<file path="src/rtl/memory_access_unit.sv">
// Memory-stage load/store controller: decodes M-stage control, runs one handshaked bus
// transaction per memory instruction, and returns aligned, extended load data.
module memory_access_unit #(
    parameter int unsigned WIDTH_32       = 32,
    parameter int unsigned TIMEOUT_CYCLES = 16
) (
    input  logic                clk,
    input  logic                rst_n,
    input  logic                MemtoReg_M,
    input  logic                MemWrite_M,
    input  logic [3:0]          ByteControl_M,
    input  logic                LoadSigned_M,
    input  logic [WIDTH_32-1:0] ALU_result_M,
    input  logic [WIDTH_32-1:0] WriteData_M,
    output logic                Stall_M,
    output logic [WIDTH_32-1:0] ReadData_M,
    output logic                mem_err,
    output logic                mem_req,
    output logic                mem_we,
    output logic [WIDTH_32-1:0] mem_addr,
    output logic [3:0]          mem_be,
    output logic [WIDTH_32-1:0] mem_wdata,
    input  logic                mem_ack,
    input  logic [WIDTH_32-1:0] mem_rdata
);

    localparam int unsigned CntW = (TIMEOUT_CYCLES > 1) ? $clog2(TIMEOUT_CYCLES) : 1;
    localparam logic [CntW-1:0] CntLast = CntW'(TIMEOUT_CYCLES - 1);

    typedef enum logic [1:0] {
        StIdle,
        StAccess,
        StDone
    } state_e;

    state_e              state_q, state_d;
    logic [CntW-1:0]     cnt_q, cnt_d;
    logic                req_q, req_d;
    logic                we_q, we_d;
    logic [WIDTH_32-1:0] addr_q, addr_d;
    logic [3:0]          be_q, be_d;
    logic [WIDTH_32-1:0] wdata_q, wdata_d;
    logic [WIDTH_32-1:0] rdata_q, rdata_d;
    logic                err_q, err_d;
    logic                signed_q, signed_d;

    logic                request;
    logic                legal_mask;
    logic                err_request;
    logic [WIDTH_32-1:0] store_data;
    logic [WIDTH_32-1:0] load_data;
    logic [7:0]          lane_b;
    logic [15:0]         lane_h;

    assign request     = MemtoReg_M | MemWrite_M;
    assign err_request = ~legal_mask | (MemtoReg_M & MemWrite_M);

    always_comb begin
        legal_mask = 1'b0;
        store_data = WriteData_M;
        case (ByteControl_M)
            4'b0001, 4'b0010, 4'b0100, 4'b1000: begin
                legal_mask = 1'b1;
                store_data = {4{WriteData_M[7:0]}};
            end
            4'b0011, 4'b1100: begin
                legal_mask = 1'b1;
                store_data = {2{WriteData_M[15:0]}};
            end
            4'b1111: legal_mask = 1'b1;
            default: legal_mask = 1'b0;
        endcase
    end

    // Extraction keys off the registered mask/sign so it is independent of the held pipeline.
    always_comb begin
        lane_b    = 8'h00;
        lane_h    = 16'h0000;
        load_data = mem_rdata;
        case (be_q)
            4'b0001, 4'b0010, 4'b0100, 4'b1000: begin
                case (be_q)
                    4'b0001: lane_b = mem_rdata[7:0];
                    4'b0010: lane_b = mem_rdata[15:8];
                    4'b0100: lane_b = mem_rdata[23:16];
                    default: lane_b = mem_rdata[31:24];
                endcase
                load_data = {{(WIDTH_32 - 8){signed_q & lane_b[7]}}, lane_b};
            end
            4'b0011, 4'b1100: begin
                lane_h    = (be_q == 4'b0011) ? mem_rdata[15:0] : mem_rdata[31:16];
                load_data = {{(WIDTH_32 - 16){signed_q & lane_h[15]}}, lane_h};
            end
            default: load_data = mem_rdata;
        endcase
    end

    always_comb begin
        state_d  = state_q;
        cnt_d    = cnt_q;
        req_d    = req_q;
        we_d     = we_q;
        addr_d   = addr_q;
        be_d     = be_q;
        wdata_d  = wdata_q;
        rdata_d  = rdata_q;
        err_d    = err_q;
        signed_d = signed_q;
        unique case (state_q)
            StIdle: begin
                if (request) begin
                    rdata_d = '0;
                    if (err_request) begin
                        state_d = StDone;
                        err_d   = 1'b1;
                    end else begin
                        state_d  = StAccess;
                        req_d    = 1'b1;
                        we_d     = MemWrite_M;
                        addr_d   = {ALU_result_M[WIDTH_32-1:2], 2'b00};
                        be_d     = ByteControl_M;
                        wdata_d  = store_data;
                        signed_d = LoadSigned_M;
                        cnt_d    = '0;
                    end
                end
            end
            StAccess: begin
                if (mem_ack) begin
                    state_d = StDone;
                    req_d   = 1'b0;
                    rdata_d = we_q ? '0 : load_data;
                end else if (cnt_q == CntLast) begin
                    state_d = StDone;
                    req_d   = 1'b0;
                    err_d   = 1'b1;
                    rdata_d = '0;
                end else begin
                    cnt_d = cnt_q + 1'b1;
                end
            end
            StDone: begin
                state_d = StIdle;
                err_d   = 1'b0;
            end
            default: state_d = StIdle;
        endcase
    end

    always_ff @(posedge clk or negedge rst_n) begin
        if (!rst_n) begin
            state_q  <= StIdle;
            cnt_q    <= '0;
            req_q    <= 1'b0;
            we_q     <= 1'b0;
            addr_q   <= '0;
            be_q     <= 4'b0000;
            wdata_q  <= '0;
            rdata_q  <= '0;
            err_q    <= 1'b0;
            signed_q <= 1'b0;
        end else begin
            state_q  <= state_d;
            cnt_q    <= cnt_d;
            req_q    <= req_d;
            we_q     <= we_d;
            addr_q   <= addr_d;
            be_q     <= be_d;
            wdata_q  <= wdata_d;
            rdata_q  <= rdata_d;
            err_q    <= err_d;
            signed_q <= signed_d;
        end
    end

    // Gated by rst_n so the hold is released immediately while reset is asserted.
    assign Stall_M    = rst_n & (((state_q == StIdle) & request) | (state_q == StAccess));
    assign ReadData_M = rdata_q;
    assign mem_err    = err_q;
    assign mem_req    = req_q;
    assign mem_we     = we_q;
    assign mem_addr   = addr_q;
    assign mem_be     = be_q;
    assign mem_wdata  = wdata_q;

endmodule

</file>
<file path="config.mk">
export PLATFORM = ihp-sg13g2
export DESIGN_NAME = memory_access_unit
export DESIGN_NICKNAME = d
export VERILOG_FILES = /design/src/rtl/memory_access_unit.sv
export SDC_FILE = /design/constraint.sdc
export NUM_CORES = 1
export LEC_CHECK = 0
export BUFFER_PORTS_ARGS = -buffer_cell sg13g2_buf_2
export CORE_AREA = 24 24 172 175
export DETAILED_ROUTE_END_ITERATION = 16
export DIE_AREA = 0 0 196 199
export PLACE_DENSITY = 0.78
export SYNTH_ARGS = -nofsm -noshare
export SYNTH_HDL_FRONTEND = slang
export SYNTH_SLANG_ARGS = --single-unit
</file>
<file path="constraint.sdc">
create_clock -name clk -period 1.25 [get_ports clk]
set_input_delay 0.1875 -clock clk [delete_from_list [all_inputs] [get_ports clk]]
set_output_delay 0.1875 -clock clk [all_outputs]
set_load 0.01 [all_outputs]
</file>
==> results of run 1 <==
==> logic make-up (layout without fill, tap and decap cells) <==
logic type | after synthesis | after routing | share of synthesized area
other | 1 | 2 | 0.000723
and+or+nand+nor | 158 | 158 | 0.136
muxes | 59 | 59 | 0.108
buffers and inverters | 59 | 331 | 0.0817
xor gates and xnor gates | 6 | 6 | 0.00868
DFF | 108 | 108 | 0.527
AOI/OAI and AO/OA | 132 | 132 | 0.138
==> registers in the layout, indices dropped and copies added, names as in the netlist <==
| signal | flops |
|---|---|
| mem_addr | 30 |
| mem_err | 1 |
| mem_req | 1 |
| cnt_q | 4 |
| state_q | 2 |
| mem_we | 1 |
| signed_q | 1 |
| mem_be | 4 |
| mem_wdata | 32 |
| ReadData_M | 32 |
==> cells in the final DEF (no fill, tap or decap), types with 2 or more instances in the layout <==
master and n:
o21ai_1 54, nand3_1 10, buf_2 227, nor2b_1 20
nor4_1 3, nor2b_2 4, a21o_1 5, or2_1 5
nor2_2 3, nand2_1 46, nand4_1 3, mux2_1 52
nor2_1 19, nand2b_1 17, dfrbpq_2 4, dfrbpq_1 104
or3_1 2, a221oi_1 14, tielo 2, nor3_1 3
a21oi_1 14, buf_4 6, buf_16 16, and3_1 2
a21oi_2 3, xor2_1 2, nand3b_1 2, a22oi_1 41
buf_8 14, buf_1 47, mux2_2 7, xnor2_1 4
and2_1 16, inv_1 20
==> path summary, 6_finish.rpt <==
kind / from / to / slack, ns / cells after the start
hold / removal: ALU_result_M[20] / mem_addr[20]$_DFFE_PN0P_ / 0.08 / 2
max in group asynchronous: rst_n / ReadData_M[22]$_DFFE_PN0P_ / 0.69 / 3
setup reg to reg: mem_be[2]$_DFFE_PN0P_ / ReadData_M[17]$_DFFE_PN0P_ / 0.03 / 8
min in group asynchronous: rst_n / mem_addr[22]$_DFFE_PN0P_ / 0.17 / 1
setup / recovery: mem_be[2]$_DFFE_PN0P_ / ReadData_M[17]$_DFFE_PN0P_ / 0.03 / 8
hold reg to reg: mem_wdata[16]$_DFFE_PN0P_ / mem_wdata[16]$_DFFE_PN0P_ / 0.29 / 2
==> layer usage <==
| metal | vias to the layer above | part of all wire |
|---|---|---|
| Metal3 | 143 | 0.47 |
| Metal5 | - | 0.00075 |
| Metal4 | 4 | 0.032 |
| Metal1 | 2468 | - |
| Metal2 | 2230 | 0.49 |
==> area by class of cell <==
type | count | area (µm²)
Timing Repair Buffer | 293 | 2790
Clock buffer | 17 | 749
Tie cell | 2 | 14.5
Fill cell | 1132 | 8870
Sequential cell | 108 | 5300
Multi-Input combinational cell | 355 | 3950
Inverter | 17 | 94.3
Clock inverter | 4 | 21.8
==> where the power goes <==
group          internal [mW]  switching [mW]  total, mW
clock                   1.92           0.992       2.92
combinational           2.03            2.04       4.07
sequential              6.38           0.507       6.89
==> critical path, stage by stage, from the launching register on <==
cell,delay [ns]
dfrbpq_2,0.21
buf_2,0.10
nand3b_1,0.14
a21oi_2,0.11
nor2_1,0.05
a221oi_1,0.19
buf_2,0.16
buf_8,0.09
nand2b_1,0.06
==> timing repair <==
| action | in CTS | in global routing |
|---|---|---|
| resized for setup | 9 | 12 |
| endpoints found under the setup margin | 15 | 32 |
| endpoints found under the hold margin | 0 | 0 |
| pin swaps | 3 | 7 |
| setup buffers | 8 | 3 |
==> results.json, run 1 <==
{
  "syn_inst": 523,
  "ir_drop_mv": 20.0,
  "critPathLaunchType": "flop",
  "cts_tree": "done",
  "drc": 0,
  "clock_latency_ns": 0.29,
  "placed_area_mm2": 0.0120,
  "ys_types": 36,
  "status": "finished, violations left",
  "yosys-top-cells-count": "dfrbpq_1 (108), o21ai_1 (54), mux2_1 (52)",
  "instances_no_fill": 796,
  "port_buffers": 205,
  "root_buffer": "buf_8",
  "wl_per_cell_um": 31.8,
  "final-setup-viol-count": 0,
  "hp-class": "primary input to flop",
  "num_antenna_cells": 0,
  "crit_fanout": 8,
  "worstMarginPinSlew_ns": 0.232,
  "gr-max-usage-layer": "Metal2",
  "grt_overflow": 0,
  "pre_cts_ws_ns": -0.119,
  "violations": "max-fanout violations",
  "cts_buffers": 17,
  "wl_metal2_um": 12500,
  "grt_max_degree": 17,
  "ant_nets": 0,
  "postCtsHoldBufs": 0,
  "metal3WireLength_um": 12000,
  "yosys-top-cells-area": "dfrbpq_1 (53%), mux2_1 (9.4%), o21ai_1 (4.9%)",
  "fin_tns_setup_ns": 0,
  "antenna_found_initial": 0,
  "cap_violations": 0,
  "num_vias": 4845,
  "critical_path_required_ns": 1.43,
  "drive_above_1_share": 0.363,
  "relSlewSlack": 0.908,
  "die_y_um": 199,
  "max_freq_ghz": 0.819,
  "fin_area_mm2": 0.0129,
  "cts.sink_count": 108,
  "first_pass_iters": 4,
  "avgSynthCellArea_um2": 19.2,
  "grt_pass1_wl_um": 37700,
  "avgViaCountPerCell": 6.09,
  "die_w_um": 196,
  "grt.metal3_usage": 0.143,
  "row_count": 39,
  "grt_usage": 0.0861,
  "drv_fanout": 1,
  "h-tree-depth": 4,
  "utilization": 0.593,
  "clock_skew_ns": 0.00295,
  "io_pins": 210,
  "ys_warn_count": 1,
  "drt_wl_total_um": 25300,
  "ys_seq_area_frac": 0.527,
  "p_per_area_mw_per_mm2": 1070,
  "syn2layout_area_growth_pct": 28.7,
  "use_metal4": 0.00562,
  "cts_buffer_depth": 2,
  "final_nets": 900,
  "synth-seq-cells": 108,
  "start_util": 0.460,
  "finalPower_mw": 13.9,
  "post-route-period-util": 0.976,
  "crit_arrival_ns": 1.40,
  "coreArea_mm2": 0.0218,
  "hold_viol": 0,
  "synth_top_cell_area_share": 0.527,
  "grtUsagemetal2": 0.203,
  "timing.hold.ws_ns": 0.0810,
  "place.gp.congestion": 0.606,
  "finalCriticalPeriod_ns": 1.22,
  "dpl.cell_count": 765,
  "clk_pin_slew_worst_paths_ns": 0.03,
  "worst-setup-path-type": "flop to flop",
  "slew_violations": 0,
  "rsz0062_at_grt": "true",
  "p_leak_nw": 656,
  "tap_cells": 0,
  "fp.dieArea_mm2": 0.0390,
  "critPathCaptureType": "flop",
  "fin_ws_ns": 0.0297,
  "dpl.hpwl_um": 20900,
  "synth_flop_cell": "dfrbpq_1",
  "synth.most_common_cell": "dfrbpq_1",
  "yosysTopAreaCell": "dfrbpq_1",
  "syn-cell-area_mm2": 0.0100,
  "first_iter_violations": 282,
  "grt_pass1_vias": 5170,
  "wl_metal4_um": 801
}
(Power assumes the default switching activity.)
==> run 2, diff against run 1 <==
- PLACE_DENSITY: 0.78 -> default
- PLACE_DENSITY_LB_ADDON: default -> 0.05
==> results.json, run 2 (synthesized netlist as in run 1, its figures left out) <==
{
  "status": "finished, violations left",
  "violations": "max-fanout violations",
  "die_y_um": 199,
  "fillCellCount": 1157,
  "seq_area_mm2": 0.00530,
  "cts_buffer_depth": 2,
  "p_per_area_mw_per_mm2": 1070,
  "rsz0062_at_grt": "true",
  "first_pass_iters": 4,
  "ir_drop_mv": 20.5,
  "worstMarginPinSlew_ns": 0.333,
  "cts.sink_count": 108,
  "slew_violations": 0,
  "p_leak_nw": 649,
  "first_iter_violations": 313,
  "critPathLaunchType": "flop",
  "dpl.hpwl_um": 20500,
  "clock_skew_ns": 0.00931,
  "grt_max_degree": 17,
  "hold_viol": 0,
  "start_util": 0.460,
  "syn2layout_area_growth_pct": 29.6,
  "row_count": 39,
  "place.gp.congestion": 0.593,
  "port_buffers": 205,
  "fin_tns_setup_ns": 0,
  "cp_common_cell": "a221oi_1",
  "critical_path_required_ns": 1.43,
  "num_antenna_cells": 0,
  "pwr-share-clk": 0.210,
  "final_nets": 901,
  "hp-class": "primary input to flop",
  "drt_wl_total_um": 24900,
  "max_stage_delay_ns": 0.22,
  "crit_fanout": 8,
  "pre_cts_ws_ns": -0.116,
  "grt_overflow": 0,
  "cap_violations": 0,
  "tap_cells": 0,
  "fp.dieArea_mm2": 0.0390,
  "power_frac_comb": 0.294,
  "path_cells": "xor2_1 > a221oi_1 > nor2b_1 > a221oi_1 > buf_2 > buf_8 > nand2b_1",
  "finalCriticalPeriod_ns": 1.22,
  "max_freq_ghz": 0.818,
  "crit_arrival_ns": 1.40,
  "critPathCaptureType": "flop",
  "postCtsHoldBufs": 0,
  "worst-setup-path-type": "flop to flop",
  "coreArea_mm2": 0.0218,
  "switching_share": 0.251,
  "rr_worst_depth": 7,
  "critPathSlowestCell": "dfrbpq_2",
  "antenna_found_initial": 0,
  "drv_fanout": 1,
  "cts_tree": "done",
  "grt_pass1_vias": 5175,
  "drc": 0,
  "utilization": 0.597,
  "multi_input_area_mm2": 0.00394,
  "die_w_um": 196,
  "cts_buffers": 17,
  "final-setup-viol-count": 0,
  "post-route-period-util": 0.978,
  "drive_above_1_share": 0.366,
  "grt_usage": 0.0840,
  "num_vias": 4816,
  "seqPwrFrac": 0.495,
  "clock_latency_ns": 0.30,
  "mostFrequentLayoutCell": "buf_2",
  "relSlewSlack": 0.867,
  "avgViaCountPerCell": 6.04,
  "p_sw_mw": 3.48,
  "wl_per_cell_um": 31.3,
  "clk_pin_slew_worst_paths_ns": 0.03,
  "h-tree-depth": 4,
  "root_buffer": "buf_8",
  "intPower_mw": 10.4,
  "whs_path_depth": 2,
  "grt_pass1_wl_um": 36600,
  "io_pins": 210,
  "final_cell_mix": "buf_2 (228), dfrbpq_1 (104), o21ai_1 (54)",
  "ant_nets": 0,
  "fin_ws_ns": 0.0272
}
[run 2: changes by cell type in the layout (fill, tap and decap cells not counted)]
cell	before	now
buf_4	6	7
nor2b_1	20	23
buf_1	47	43
buf_2	227	228
nor2b_2	4	1
nor3_2	0	1
buf_16	16	17
buf_8	14	16
nor3_1	3	2
[run 2: cell type report]
class                           instances  share of cell area
Clock inverter                          4             0.00167
Timing Repair Buffer                  294               0.222
Multi-Input combinational cell        355               0.303
Clock buffer                           17              0.0576
Inverter                               17             0.00726
Sequential cell                       108               0.407
Tie cell                                2             0.00112
[run 2: path summary, 6_finish.rpt]
| check | startpoint | end | slack (ns) |
|---|---|---|---|
| max | mem_be[0]$_DFFE_PN0P_ | ReadData_M[26]$_DFFE_PN0P_ | 0.03 |
| min reg2reg | mem_wdata[17]$_DFFE_PN0P_ | mem_wdata[17]$_DFFE_PN0P_ | 0.28 |
| min | ALU_result_M[29] | mem_addr[29]$_DFFE_PN0P_ | 0.08 |
| max reg2reg | mem_be[0]$_DFFE_PN0P_ | ReadData_M[26]$_DFFE_PN0P_ | 0.03 |
| min in group asynchronous | rst_n | mem_addr[7]$_DFFE_PN0P_ | 0.23 |
| max in group asynchronous | rst_n | mem_wdata[28]$_DFFE_PN0P_ | 0.65 |
[run 2: metal layers]
layer / part of all wire / routed length [µm] / up-vias / global-route usage
Metal2: 0.52 / 13000 / 2245 / 0.205
Metal1: - / - / 2471 / -
Metal4: 0.023 / 583 / 2 / 0.000115
Metal3: 0.45 / 11300 / 98 / 0.139
Metal5: 0.000080 / 2 / - / 0
[run 2: what timing repair did]
item / 4_1_cts / 5_1_grt
gates resized for setup: 3 / 12
pin swaps: 1 / 4
endpoints found under the setup margin: 17 / 31
setup buffers: 1 / 8
[run 2: critical path: cells and delay by family (launching register included)]
family,cells,cell delay [ns]
compound gates,2,0.40
buf+inv,2,0.22
flops,1,0.22
simple gates,2,0.13
xor+xnor,1,0.12
[run 2: stage by stage]
step	power, mW	instance area, µm²	instances	hold WS, ns
detailed placement	10.9	12100	769	0.279
global placement	10.8	12100	767	0.273
finish	13.9	13000	797	0.0807
global route	14.5	13000	797	0.0585
CTS	13.9	12900	790	0.0592
floorplan	9.26	10000	524	0.269
[run 2: power groups by stage]
stage               registers [mW]  logic (mW)  clock network [mW]
floorplan                     6.99        2.27                   0
global placement              6.89        3.96                   0
detailed placement            6.91        4.02                   0
CTS                           6.90        4.02                2.97
global route                  6.98        4.47                3.09
finish                        6.87        4.08                2.92
==> run 3, diff against run 2 <==
- CELL_PAD_IN_SITES_DETAIL_PLACEMENT: default -> 1
- CELL_PAD_IN_SITES_GLOBAL_PLACEMENT: default -> 1
- CORE_AREA: 24 24 172 175 -> 24 24 190 193
- DIE_AREA: 0 0 196 199 -> 0 0 214 217
- RECOVER_POWER: default -> 100
==> results.json, run 3 (synthesized netlist as in run 1, its figures left out) <==
{
  "hold_viol": 0,
  "cap_violations": 0,
  "fp.dieArea_mm2": 0.0464,
  "max_freq_ghz": 0.833,
  "post-route-period-util": 0.961,
  "ant_nets": 0,
  "rr_startpoint": "mem_be[0]$_DFFE_PN0P_",
  "finalPower_mw": 13.8,
  "cts_tree": "done",
  "dpl.hpwl_um": 22500,
  "hp-class": "primary input to flop",
  "place.gp.congestion": 0.585,
  "final_cell_mix": "buf_1 (156), buf_2 (125), dfrbpq_1 (103)",
  "syn2layout_area_growth_pct": 27.8,
  "worst-setup-path-type": "flop to flop",
  "startpoint": "mem_be[0]$_DFFE_PN0P_",
  "io_pins": 210,
  "drive_above_1_share": 0.233,
  "drv_fanout": 1,
  "die_w_um": 214,
  "num_vias": 4733,
  "drc": 0,
  "grt_pass1_wl_um": 39600,
  "avgViaCountPerCell": 5.89,
  "start_util": 0.364,
  "crit_arrival_ns": 1.38,
  "cts.sink_count": 108,
  "critical_path_required_ns": 1.43,
  "grt_pass1_vias": 5249,
  "drt_wl_total_um": 27100,
  "first_pass_iters": 4,
  "critPathLaunchType": "flop",
  "final_nets": 908,
  "clock_skew_ns": 0.00360,
  "timing.hold.ws_ns": 0.0767,
  "slew_violations": 0,
  "p_per_area_mw_per_mm2": 1070,
  "critPathCaptureType": "flop",
  "coreArea_mm2": 0.0275,
  "placed_area_mm2": 0.0121,
  "mostFrequentLayoutCell": "buf_1",
  "wl_per_cell_um": 33.8,
  "final-setup-viol-count": 0,
  "first_iter_violations": 164,
  "relSlewSlack": 0.891,
  "antenna_found_initial": 0,
  "port_buffers": 205,
  "fin_area_mm2": 0.0128,
  "p_leak_nw": 936,
  "finalCriticalPeriod_ns": 1.20,
  "fin_ws_ns": 0.0489,
  "min-delay-start": "ALU_result_M[19]",
  "num_antenna_cells": 0,
  "root_buffer": "buf_8",
  "pre_cts_ws_ns": -0.174,
  "dpl.cell_count": 772,
  "postCtsHoldBufs": 0,
  "die_y_um": 217,
  "grt_usage": 0.0768,
  "crit_fanout": 7,
  "h-tree-depth": 4,
  "rsz0062_at_grt": "true",
  "ir_drop_mv": 18.4,
  "grt_overflow": 0,
  "instances_no_fill": 804,
  "worstMarginPinSlew_ns": 0.274,
  "cts_buffers": 17,
  "status": "finished, violations left",
  "clk_pin_slew_worst_paths_ns": 0.03,
  "tap_cells": 0,
  "violations": "max-fanout violations",
  "cts_buffer_depth": 2,
  "row_count": 44,
  "clock_latency_ns": 0.30,
  "grt_max_degree": 17,
  "fillCellCount": 1911
}
## run 3: path summary, 6_finish.rpt
kind                                               to  slack, ns  cells after the start
min in group asynchronous        cnt_q[1]$_DFFE_PN0P_       0.29                      1
hold / removal               mem_addr[19]$_DFFE_PN0P_       0.08                      2
hold reg to reg             mem_wdata[20]$_DFFE_PN0P_       0.28                      2
setup reg to reg           ReadData_M[25]$_DFFE_PN0P_       0.05                      7
max in group asynchronous  ReadData_M[25]$_DFFE_PN0P_       0.40                      3
setup / recovery           ReadData_M[25]$_DFFE_PN0P_       0.05                      7
## run 3: layout make-up
type | instances | area, µm² | share of cell area
Sequential cell | 108 | 5300 | 0.413
Multi-Input combinational cell | 355 | 3940 | 0.307
Timing Repair Buffer | 301 | 2710 | 0.211
Clock buffer | 17 | 749 | 0.0584
Inverter | 17 | 94.3 | 0.00735
Clock inverter | 4 | 21.8 | 0.00170
Tie cell | 2 | 14.5 | 0.00113
## run 3: critical path: stages, from the launching register on
cell	delay, ns
dfrbpq_2	0.22
xor2_1	0.13
a221oi_1	0.19
nor2b_1	0.07
a221oi_1	0.15
buf_4	0.16
buf_2	0.10
nand2b_1	0.07
## run 3: per-stage QoR
step / util / TNS, ns
after floorplan: - / 0
after global placement: 0.439 / -0.0473
after detailed placement: 0.439 / -1.71
after CTS: 0.468 / 0
after global routing: 0.466 / -0.381
final: 0.466 / 0
## run 3: routing by layer
layer / global-route usage / wire length, µm
Metal5: 0 / 0
Metal4: 0 / 91
Metal3: 0.126 / 12600
Metal2: 0.186 / 14500
## run 3: report_power, final
part,switching [mW],total [mW],internal (mW)
Clock,0.988,2.91,1.93
Combinational,2.05,3.95,1.90
Sequential,0.501,6.89,6.39
## run 3: repair_timing
action / CTS / global route
pin swaps: 1 / 4
gates resized for setup: 4 / 14
endpoints found under the setup margin: 19 / 32
setup buffers: 4 / 8
